File: config.mk
export PLATFORM = asap7
export DESIGN_NAME = serializer
export DESIGN_NICKNAME = d
export VERILOG_FILES = /design/src/rtl/serdes_pkg.sv /design/src/rtl/serializer.sv
export SDC_FILE = /design/constraint.sdc
export NUM_CORES = 1
export LEC_CHECK = 0
export ABC_AREA = 1
export BUFFER_PORTS_ARGS = -buffer_cell BUFx2_ASAP7_75t_R
export CAP_MARGIN = 20
export CORE_MARGIN = 1
export CORE_UTILIZATION = 50
export CORNER = TC
export DETAILED_ROUTE_END_ITERATION = 16
export HOLD_SLACK_MARGIN = 5.0
export PLACE_DENSITY = 0.74
export SYNTH_ARGS = -nofsm -noshare
export SYNTH_HDL_FRONTEND = slang
export SYNTH_SLANG_ARGS = --single-unit
File: constraint.sdc
# times in ps, capacitances in fF
create_clock -name clk_i -period 198 [get_ports clk_i]
set_input_delay 9.9 -clock clk_i [delete_from_list [all_inputs] [get_ports clk_i]]
set_output_delay 9.9 -clock clk_i [all_outputs]
set_load 1 [all_outputs]
File: src/rtl/serdes_pkg.sv
// Definitions shared by the serializer and its downstream deserializer partner.
package serdes_pkg;

  typedef enum logic {IDLE, SEND} ser_state_t;

  localparam int SERDES_DEFAULT_WIDTH = 16;

endpackage

File: src/rtl/serializer.sv
// Parallel-to-serial converter: sends the top data_mod_i bits (all bits when 0), MSB first.
//   state | meaning
//   IDLE  | outputs quiet, next data_val_i is captured
//   SEND  | one bit per cycle leaves shreg[W-1], counter counts bits remaining
module serializer
  import serdes_pkg::*;
#(
  parameter int DATA_BUS_WIDTH = SERDES_DEFAULT_WIDTH,
  parameter int MOD_WIDTH      = $clog2(DATA_BUS_WIDTH),
  parameter int COUNTER_SIZE   = $clog2(DATA_BUS_WIDTH) + 1
) (
  input  logic                      clk_i,
  input  logic                      arst_ni,
  input  logic [DATA_BUS_WIDTH-1:0] data_i,
  input  logic [MOD_WIDTH-1:0]      data_mod_i,
  input  logic                      data_val_i,
  output logic                      ser_data_o,
  output logic                      ser_data_val_o,
  output logic                      busy_o
);

  localparam logic [COUNTER_SIZE-1:0] FULL_LEN = COUNTER_SIZE'(DATA_BUS_WIDTH);

  ser_state_t                state;
  logic [DATA_BUS_WIDTH-1:0] shreg;
  logic [COUNTER_SIZE-1:0]   cnt;
  logic [COUNTER_SIZE-1:0]   mod_ext;
  logic [COUNTER_SIZE-1:0]   req_len;

  // Zero selects the full word; oversize counts (non-power-of-2 widths) clamp to full.
  always_comb begin
    mod_ext = COUNTER_SIZE'(data_mod_i);
    req_len = mod_ext;
    if (mod_ext == '0 || mod_ext > FULL_LEN) req_len = FULL_LEN;
  end

  always_ff @(posedge clk_i or negedge arst_ni) begin
    if (!arst_ni) begin
      state          <= IDLE;
      shreg          <= '0;
      cnt            <= '0;
      ser_data_o     <= 1'b0;
      ser_data_val_o <= 1'b0;
      busy_o         <= 1'b0;
    end else begin
      case (state)
        IDLE: begin
          ser_data_o     <= 1'b0;
          ser_data_val_o <= 1'b0;
          busy_o         <= 1'b0;
          if (data_val_i) begin
            shreg <= data_i;
            cnt   <= req_len;
            state <= SEND;
          end
        end
        SEND: begin
          // Requests arriving here are dropped; the caller watches busy_o.
          ser_data_o     <= shreg[DATA_BUS_WIDTH-1];
          ser_data_val_o <= 1'b1;
          busy_o         <= 1'b1;
          shreg          <= {shreg[DATA_BUS_WIDTH-2:0], 1'b0};
          cnt            <= cnt - 1'b1;
          if (cnt == COUNTER_SIZE'(1)) state <= IDLE;
        end
        default: state <= IDLE;
      endcase
    end
  end

endmodule

==> results of run 1 <==
==> synth_stat cells (all sizes together) <==
library cell   n  area share
NOR2          35        0.16
DFFASRHQN     24        0.47
AND3          15       0.067
OR3           15       0.067
INV           11       0.028
BUF            8       0.046
NAND2          8       0.039
OAI21          6       0.036
AND2           3       0.013
AOI21          3       0.018
NOR3           2       0.016
AO21           1      0.0045
AOI211         1      0.0090
NAND3          1      0.0082
OA21           1      0.0052
OA22           1      0.0075
OAI22          1      0.0075
TIEHI          1      0.0022
==> flip-flops by register name, summed over array words and instances (netlist names) <==
| register | count |
|---|---|
| ser_data_o | 1 |
| shreg | 16 |
| busy_o | 1 |
| state | 1 |
| cnt | 5 |
==> final cells by class <==
class / count / area, sq um / area share
Inverter: 11 / 0.539 / 0.0206
Sequential cell: 24 / 9.10 / 0.348
Timing Repair Buffer: 62 / 4.88 / 0.187
Tap cell: 44 / 1.28 / 0.0491
Clock buffer: 4 / 0.394 / 0.0151
Tie cell: 24 / 1.05 / 0.0402
Multi-Input combinational cell: 93 / 8.89 / 0.340
==> routing by layer <==
layer | global-route usage | wire length (um) | part of all wire | vias to the layer above
M6 | 0 | 0 | 0 | 0
M4 | 0.0178 | 21 | 0.061 | 16
M5 | 0.0329 | 19 | 0.056 | 0
M7 | 0 | 0 | 0 | -
M3 | 0.151 | 180 | 0.53 | 52
M1 | - | - | - | 578
M2 | 0.136 | 120 | 0.35 | 739
==> worst register-to-register path: cells and delay by family (launching register included) <==
family	cells	stage delay [ps]
and+or+nand+nor	3	66
buffers and inverters	2	57
DFF	1	68
==> cell families after synthesis <==
kind of cell | Yosys count | share of synthesized area
AOI/OAI and AO/OA | 14 | 0.0876
buffers and inverters | 19 | 0.0734
DFF | 24 | 0.467
other | 1 | 0.00225
and+or+nand+nor | 79 | 0.369
==> final timing paths <==
check	startpoint	endpoint	slack, ps	cells past startpoint
worst max-delay path	state$_DFF_PN0_	shreg[1]$_DFFE_PN0P_	8	5
worst min-delay path	data_i[0]	shreg[0]$_DFFE_PN0P_	8	5
worst max register to register	state$_DFF_PN0_	shreg[1]$_DFFE_PN0P_	8	5
worst min register to register	cnt[3]$_DFFE_PN0P_	cnt[3]$_DFFE_PN0P_	55	1
max in group asynchronous	arst_ni	cnt[1]$_DFFE_PN0P_	151	4
min in group asynchronous	arst_ni	shreg[9]$_DFFE_PN0P_	19	4
==> stage by stage <==
stage	worst slack (ps)	hold WS, ps
floorplan	6.15	-11.3
global placement	16.5	29.7
detailed placement	11.0	29.9
CTS	5.42	6.09
global route	0.539	5.32
finish	8.07	8.37
==> timing repair <==
| item | 4_1_cts | 5_1_grt |
|---|---|---|
| endpoints found under the hold margin | 45 | 0 |
| hold buffers | 28 | 0 |
| gates resized for setup | 0 | 1 |
| endpoints found under the setup margin | 0 | 3 |
==> power breakdown <==
group          internal (mW)  switching (mW)
combinational          0.161           0.179
clock                 0.0327          0.0412
sequential             0.211          0.0477
total                  0.405           0.268
==> results.yml, run 1 <==
sta:
  period_minus_slack_ps: 190
  setup_viol: 0
  skew_ps: 4.62
  relSlewSlack: 0.673
  clock.fmax_mhz: 5270
  worst_slew_pin_slew_ps: 105
  drv_slew: 0
  fin_tns_setup_ps: 0
  rsz0062_at_grt: "no"
  fin_crit_sh: 0.959
  hold_viol: 0
clock_network:
  cts_tree: "built"
  cts.path.max_buffers: 2
  clkLatencyLatePin_ps: 48
  cts_htree_levels: 1
  path_clk_slew_ps: 38
  clockRootBuffer: "BUFx2"
  cts_setup_buffers: 0
  numClockSinks: 24
  numCtsBuffers: 3
layout:
  final_cell_area_sq_um: 26.1
  antennaDiodeCount: 0
  nNetsFinal: 242
  instances_no_fill: 262
  fin_util: 0.709
  syn_to_final_growth_pct: 34.3
  drive_above_1_share: 0.339
  final_common_cell: "BUFx2"
  final_cell_mix: "BUFx2 (56), NOR2x1 (35), DFFASRHQNx1 (24), TIEHIx1 (24)"
  fill_cells: 196
synth:
  synthCells: 137
  synthesis.area_sq_um: 19.5
  yosysSeqAreaShare: 0.467
  yosys_warnings: 1
  ys_seq_elements: 24
  synth.avg_cell_area_sq_um: 0.142
  ys_types: 24
place:
  port_buffers: 25
  place_area_sq_um: 23.6
  place_congestion: 0.477
  dp.cells: 230
  dp.final_hpwl_um: 252
critical_path:
  cp_max_fo: 11
  critPathBufInv: 2
  crit_chain: "BUFx6f -> NAND2x2 -> BUFx6f -> NOR2x1 -> OR3x1"
  cp-start-kind: "flip-flop"
  cp-end-kind: "flip-flop"
  critPathKind: "flip-flop to flip-flop"
  slowest_delay_ps: 68
  critPathArrivalTime_ps: 239
  cpLargestDelayFamily: "flip-flops"
  cpMaxStageDelayCell: "DFFASRHQNx1"
  cpMostUsedCell: "BUFx6f"
  worstPathRequired_ps: 247
job:
  maxCapViolations: 0
drt:
  drtAntennaViolNets: 0
  drc: 0
  firstDrtPassIters: 4
  wl_um: 342
  vias: 1385
  drt-initial-drc-count: 17
  avgRoutedWirePerCell_um: 1.31
  vias_per_cell: 5.29
die:
  dieArea_sq_um: 67.9
  die_y_um: 8.24
  row_count: 22
  start_util: 0.528
  die_w_um: 8.24
  core_area_sq_um: 36.9
  ioPinCount: 26
power_and_ir_drop:
  total_power_uw: 673
  power.leakage_nw: 18.5
  power.density_nw_per_um2: 25700
  peakVddDrop_mv: 7.17
global_route:
  grt_usage: 0.0692
  grt_start_max_net_pins: 31
  grt_overflow: 0
  grt_pass1_vias: 1484
  grt_first_pass_wirelength_um: 608
run_status:
  status: "finished clean"
min_path:
  min_path_type: "input pin to flip-flop"
(Power assumes the default switching activity.)
==> run 2: changes to the inputs <==
- CORE_ASPECT_RATIO: unset -> 0.7
- CTS_CLUSTER_DIAMETER: unset -> 30
==> run 2 against run 1 <==
Against the previous run:
- clock power increased by 3.5%
- sequential share of layout area increased by 0.25 points
- die area increased by 0.59%
- sequential power about the same
- cell count decreased by 2.3%
- core utilization decreased by 2.5 points
- critical path depth unchanged
- global-route usage increased by 0.26 points
- via count increased by 3.9%
- critical path type unchanged
- largest cell class unchanged
- largest power group unchanged
==> results.yml, run 2 (synthesis results as in run 1) <==
drt:
  drtAntennaViolNets: 0
  avgRoutedWirePerCell_um: 1.43
  drc: 0
  route.m3.wl_um: 173
  wl_um: 365
  vias: 1439
  vias_per_cell: 5.62
  wl_m4_um: 36
  wl_m2_um: 142
  firstDrtPassIters: 2
  drt-initial-drc-count: 39
min_path:
  hold_path_end: "cnt[3]$_DFFE_PN0P_"
  min_from: "data_mod_i[3]"
  min_path_type: "input pin to flip-flop"
  hold_depth: 6
layout:
  seq_area_sq_um: 9.10
  top_regs: "shreg x16, cnt x5"
  final_cell_mix: "BUFx2 (57), NOR2x1 (35), DFFASRHQNx1 (24), TIEHIx1 (24)"
  final_cell_area_sq_um: 26.0
  final_common_cell: "BUFx2"
  drive_above_1_share: 0.339
  fin_util: 0.684
  antennaDiodeCount: 0
  nNetsFinal: 242
  instances_no_fill: 256
  fill_cells: 207
  syn_to_final_growth_pct: 33.3
  max_flop_register: "shreg"
  multi_input_area_sq_um: 8.89
  largest_reg_flops: 16
global_route:
  grt_first_pass_wirelength_um: 619
  grt_start_max_net_pins: 32
  grt_overflow: 0
  grt_usage: 0.0718
  grt_pass1_vias: 1439
die:
  row_count: 19
  dieArea_sq_um: 68.3
  die_w_um: 9.46
  ioPinCount: 26
  die_y_um: 7.22
  start_util: 0.513
  core_area_sq_um: 38.0
critical_path:
  cp.depth: 5
  crit_chain: "BUFx6f -> INVx2 -> AO21x1 -> OAI21x1 -> NAND2x1"
  reg2reg_slack_ps: 3
  critPathArrivalTime_ps: 229
  slowest_delay_ps: 76
  worstPathRequired_ps: 232
  worstReg2RegEnd: "cnt[2]$_DFFE_PN0P_"
  cp_max_fo: 7
  critPathBufInv: 2
  r2r-start: "state$_DFF_PN0_"
  reg2reg_depth: 5
  critPathKind: "flip-flop to flip-flop"
  cp-start-kind: "flip-flop"
  cp-end-kind: "flip-flop"
  cpMaxStageDelayCell: "DFFASRHQNx1"
  cpLargestDelayFamily: "flip-flops"
sta:
  worst_slew_pin_slew_ps: 108
  rsz0062_at_grt: "yes"
  relSlewSlack: 0.664
  period_minus_slack_ps: 195
  fin_crit_sh: 0.985
  drv_slew: 0
  clock.fmax_mhz: 5130
  hold_viol: 0
  setup_ws_ps: 2.92
  skew_ps: 3.88
  setup_viol: 0
job:
  maxCapViolations: 0
power_and_ir_drop:
  total_power_uw: 672
  power_switching_uw: 273
  peakVddDrop_mv: 7.56
  swShare: 0.407
  p_clk_frac: 0.114
  pwr-share-seq: 0.387
  power.density_nw_per_um2: 25900
  internal-power_uw: 398
  p_comb_frac: 0.499
  power.leakage_nw: 18.4
place:
  pre_cts_slack_ps: 6.77
  place_congestion: 0.526
  dp.cells: 223
  dp.final_hpwl_um: 254
  place_area_sq_um: 23.4
  port_buffers: 25
clock_network:
  numClockSinks: 24
  numCtsBuffers: 3
  clkLatencyLatePin_ps: 50
  clockRootBuffer: "BUFx2"
  cts.path.max_buffers: 2
  path_clk_slew_ps: 41
  cts_tree: "built"
  cts_htree_levels: 1
  cts_setup_buffers: 0
  cts_resized: 0
run_status:
  status: "finished clean"
-- run 2: metrics by stage --
step / hold WS [ps] / TNS (ps)
floorplan: -11.3 / 0
global placement: 30.6 / 0
detailed placement: 31.4 / 0
CTS: 8.55 / 0
global route: 8.47 / -6.42
finish: 9.40 / 0
-- run 2: worst max path at each step --
stage | slack (ps) | start | endpoint
2_1_floorplan | 6 | state$_DFF_PN0_ | cnt[0]$_DFFE_PN0P_
3_3_place_gp | 12 | state$_DFF_PN0_ | cnt[2]$_DFFE_PN0P_
3_5_place_dp | 7 | state$_DFF_PN0_ | cnt[0]$_DFFE_PN0P_
4_1_cts | 3 | state$_DFF_PN0_ | cnt[2]$_DFFE_PN0P_
5_1_grt | -2 | state$_DFF_PN0_ | cnt[0]$_DFFE_PN0P_
6_report | 3 | state$_DFF_PN0_ | cnt[2]$_DFFE_PN0P_
-- run 2: worst min-delay path, cell delays in order --
cell     delay (ps)
BUFx2            15
BUFx2            18
INVx1             9
NOR2x1           12
AOI21x1          10
OAI21x1           8
-- run 2: repair_timing --
action	CTS	global route
hold buffers	29	0
endpoints found under the hold margin	45	0
setup endpoints to repair	0	3
-- run 2: cell type report --
type | instances | area share
Tie cell | 24 | 0.0404
Inverter | 11 | 0.0208
Sequential cell | 24 | 0.351
Tap cell | 38 | 0.0427
Multi-Input combinational cell | 93 | 0.343
Timing Repair Buffer | 62 | 0.188
Clock buffer | 4 | 0.0152
-- run 2: power groups by stage --
stage | registers, mW | clock network (mW) | logic (mW)
after floorplan | 0.263 | 0 | 0.268
after global placement | 0.264 | 0 | 0.320
after detailed placement | 0.265 | 0 | 0.324
after CTS | 0.260 | 0.0770 | 0.335
after global routing | 0.263 | 0.0804 | 0.352
final | 0.260 | 0.0765 | 0.335
-- run 2: routing by layer --
layer	GRT usage	share of wire
M7	0	0
M2	0.162	0.39
M6	0	0
M4	0.0327	0.099
M3	0.139	0.47
M5	0.0191	0.033
==> run 3: changes to the inputs <==
==> constraint.sdc (replaced) <==
# times in ps, capacitances in fF
create_clock -name clk_i -period 163 [get_ports clk_i]
set_input_delay 40.75 -clock clk_i [delete_from_list [all_inputs] [get_ports clk_i]]
set_output_delay 40.75 -clock clk_i [all_outputs]
set_load 1 [all_outputs]
==> run 3 against run 2 <==
Against the previous run:
- the run now ends with negative setup slack unresolved
- hold slack better by 0.28 ps
- global-route usage fell by 0.38 points
- clock power up 21%
- sequential power is 21% higher
- cell count fell by 4.3%
==> results.yml, run 3 (synthesis results as in run 1) <==
drt:
  drtAntennaViolNets: 0
  firstDrtPassIters: 4
  wl_m2_um: 134
  vias: 1415
  wl_m4_um: 30
  avgRoutedWirePerCell_um: 1.42
  route.m3.wl_um: 170
  vias_per_cell: 5.78
  drc: 0
  drt-initial-drc-count: 14
  wl_um: 349
layout:
  largest_reg_flops: 16
  final_cell_mix: "NOR2x1 (32), BUFx2 (27), DFFASRHQNx1 (24), TIEHIx1 (24), BUFx3 (17)"
  syn_to_final_growth_pct: 33.7
  fin_util: 0.686
  final_common_cell: "NOR2x1"
  top_regs: "shreg x16, cnt x5"
  seq_area_sq_um: 9.10
  drive_above_1_share: 0.329
  multi_input_area_sq_um: 9.13
  fill_cells: 225
  antennaDiodeCount: 0
  max_flop_register: "shreg"
  nNetsFinal: 231
sta:
  hold_viol: 0
  fin_tns_setup_ps: -511
  setup_ws_ps: -26.5
  relSlewSlack: 0.664
  worst_slew_pin_slew_ps: 107
  fin_hold_ws_ps: 9.68
  clock.fmax_mhz: 5280
  fin_crit_sh: 1.16
  drv_slew: 0
  setup_viol: 25
  skew_ps: 6.68
  rsz0062_at_grt: "yes"
  period_minus_slack_ps: 189
die:
  die_w_um: 9.46
  ioPinCount: 26
  start_util: 0.513
  die_y_um: 7.22
  dieArea_sq_um: 68.3
  core_area_sq_um: 38.0
  row_count: 19
run_status:
  status: "finished, violations left"
  violations: "negative setup slack"
clock_network:
  clkLatencyLatePin_ps: 51
  numClockSinks: 24
  cts_tree: "built"
  path_clk_slew_ps: 44
  cts.path.max_buffers: 2
  clockRootBuffer: "BUFx2"
  cts_htree_levels: 1
  numCtsBuffers: 3
critical_path:
  crit_chain: "INVx1 -> BUFx3"
  cp-end-kind: "output port"
  slowest_delay_ps: 64
  cp.depth: 2
  cp_max_fo: 2
  cp-start-kind: "flip-flop"
  reg2reg_slack_ps: -26
  worstPathRequired_ps: 122
  critPathBufInv: 2
  cpMaxStageDelayCell: "DFFASRHQNx1"
  critPathCapture: "busy_o"
  r2r-start: "state$_DFF_PN0_"
  critPathArrivalTime_ps: 149
  reg2reg_depth: 5
  worstReg2RegEnd: "shreg[1]$_DFFE_PN0P_"
  critPathKind: "flip-flop to output port"
  worstSetupStartpoint: "busy_o$_DFF_PN0_"
  cpLargestDelayFamily: "flip-flops"
job:
  maxCapViolations: 0
power_and_ir_drop:
  power.density_nw_per_um2: 35100
  power.leakage_nw: 20.3
  peakVddDrop_mv: 9.75
  total_power_uw: 915
place:
  place_congestion: 0.515
  dp.final_hpwl_um: 274
  port_buffers: 25
  pre_cts_slack_ps: -22.9
global_route:
  grt_pass1_vias: 1414
  grt_start_max_net_pins: 25
  grt_usage: 0.0680
  grt_overflow: 0
  grt_first_pass_wirelength_um: 594
min_path:
  min_path_type: "input pin to flip-flop"
## run 3: final cells by class
cell class / count / share of cell area
sequential: 24 / 0.350
clock buffer: 4 / 0.0151
tie: 24 / 0.0403
tap: 38 / 0.0426
inverter: 11 / 0.0224
timing repair buffer: 51 / 0.179
multi-input combinational: 93 / 0.351
## run 3: worst min path at each step
stage                         startpoint              endpoint  cells past startpoint
finish                     data_mod_i[0]    cnt[0]$_DFFE_PN0P_                      3
detailed placement  shreg[0]$_DFFE_PN0P_  shreg[0]$_DFFE_PN0P_                      1
floorplan                        arst_ni      busy_o$_DFF_PN0_                      0
global route               data_mod_i[0]    cnt[0]$_DFFE_PN0P_                      3
global placement    shreg[0]$_DFFE_PN0P_  shreg[0]$_DFFE_PN0P_                      1
CTS                        data_mod_i[0]    cnt[0]$_DFFE_PN0P_                      3
## run 3: tightest hold or removal path: cells and delay by family
kind                   cells  cell delay (ps)
and+or+nand+nor            1               10
AOI/OAI and AO/OA          1               11
buffers and inverters      1               16
## run 3: report_power, final
part | total, mW | switching [mW] | internal (mW) | leakage (nW)
Clock | 0.0926 | 0.0529 | 0.0397 | 0.443
Sequential | 0.314 | 0.0583 | 0.256 | 3.91
Combinational | 0.508 | 0.247 | 0.261 | 15.9
## run 3: timing repair
item,4_1_cts,5_1_grt
setup buffers,2,0
endpoints found under the hold margin,25,0
gates resized for setup,11,4
pin swaps,5,0
endpoints found under the setup margin,25,25
gates cloned,1,0
hold buffers,2,0
## run 3: through the flow
step	instance area [sq um]	std cells
2_1_floorplan	20.5	160
3_3_place_gp	24.7	236
6_report	26.0	245
3_5_place_dp	24.7	236
4_1_cts	25.9	245
5_1_grt	26.0	245
## run 3: metal layers
layer,global-route usage,part of all wire,vias to the layer above
M3,0.139,0.49,77
M5,0.0164,0.040,0
M2,0.146,0.38,764
M7,0,0,-
M4,0.0309,0.086,18
M1,-,-,556
M6,0,0,0
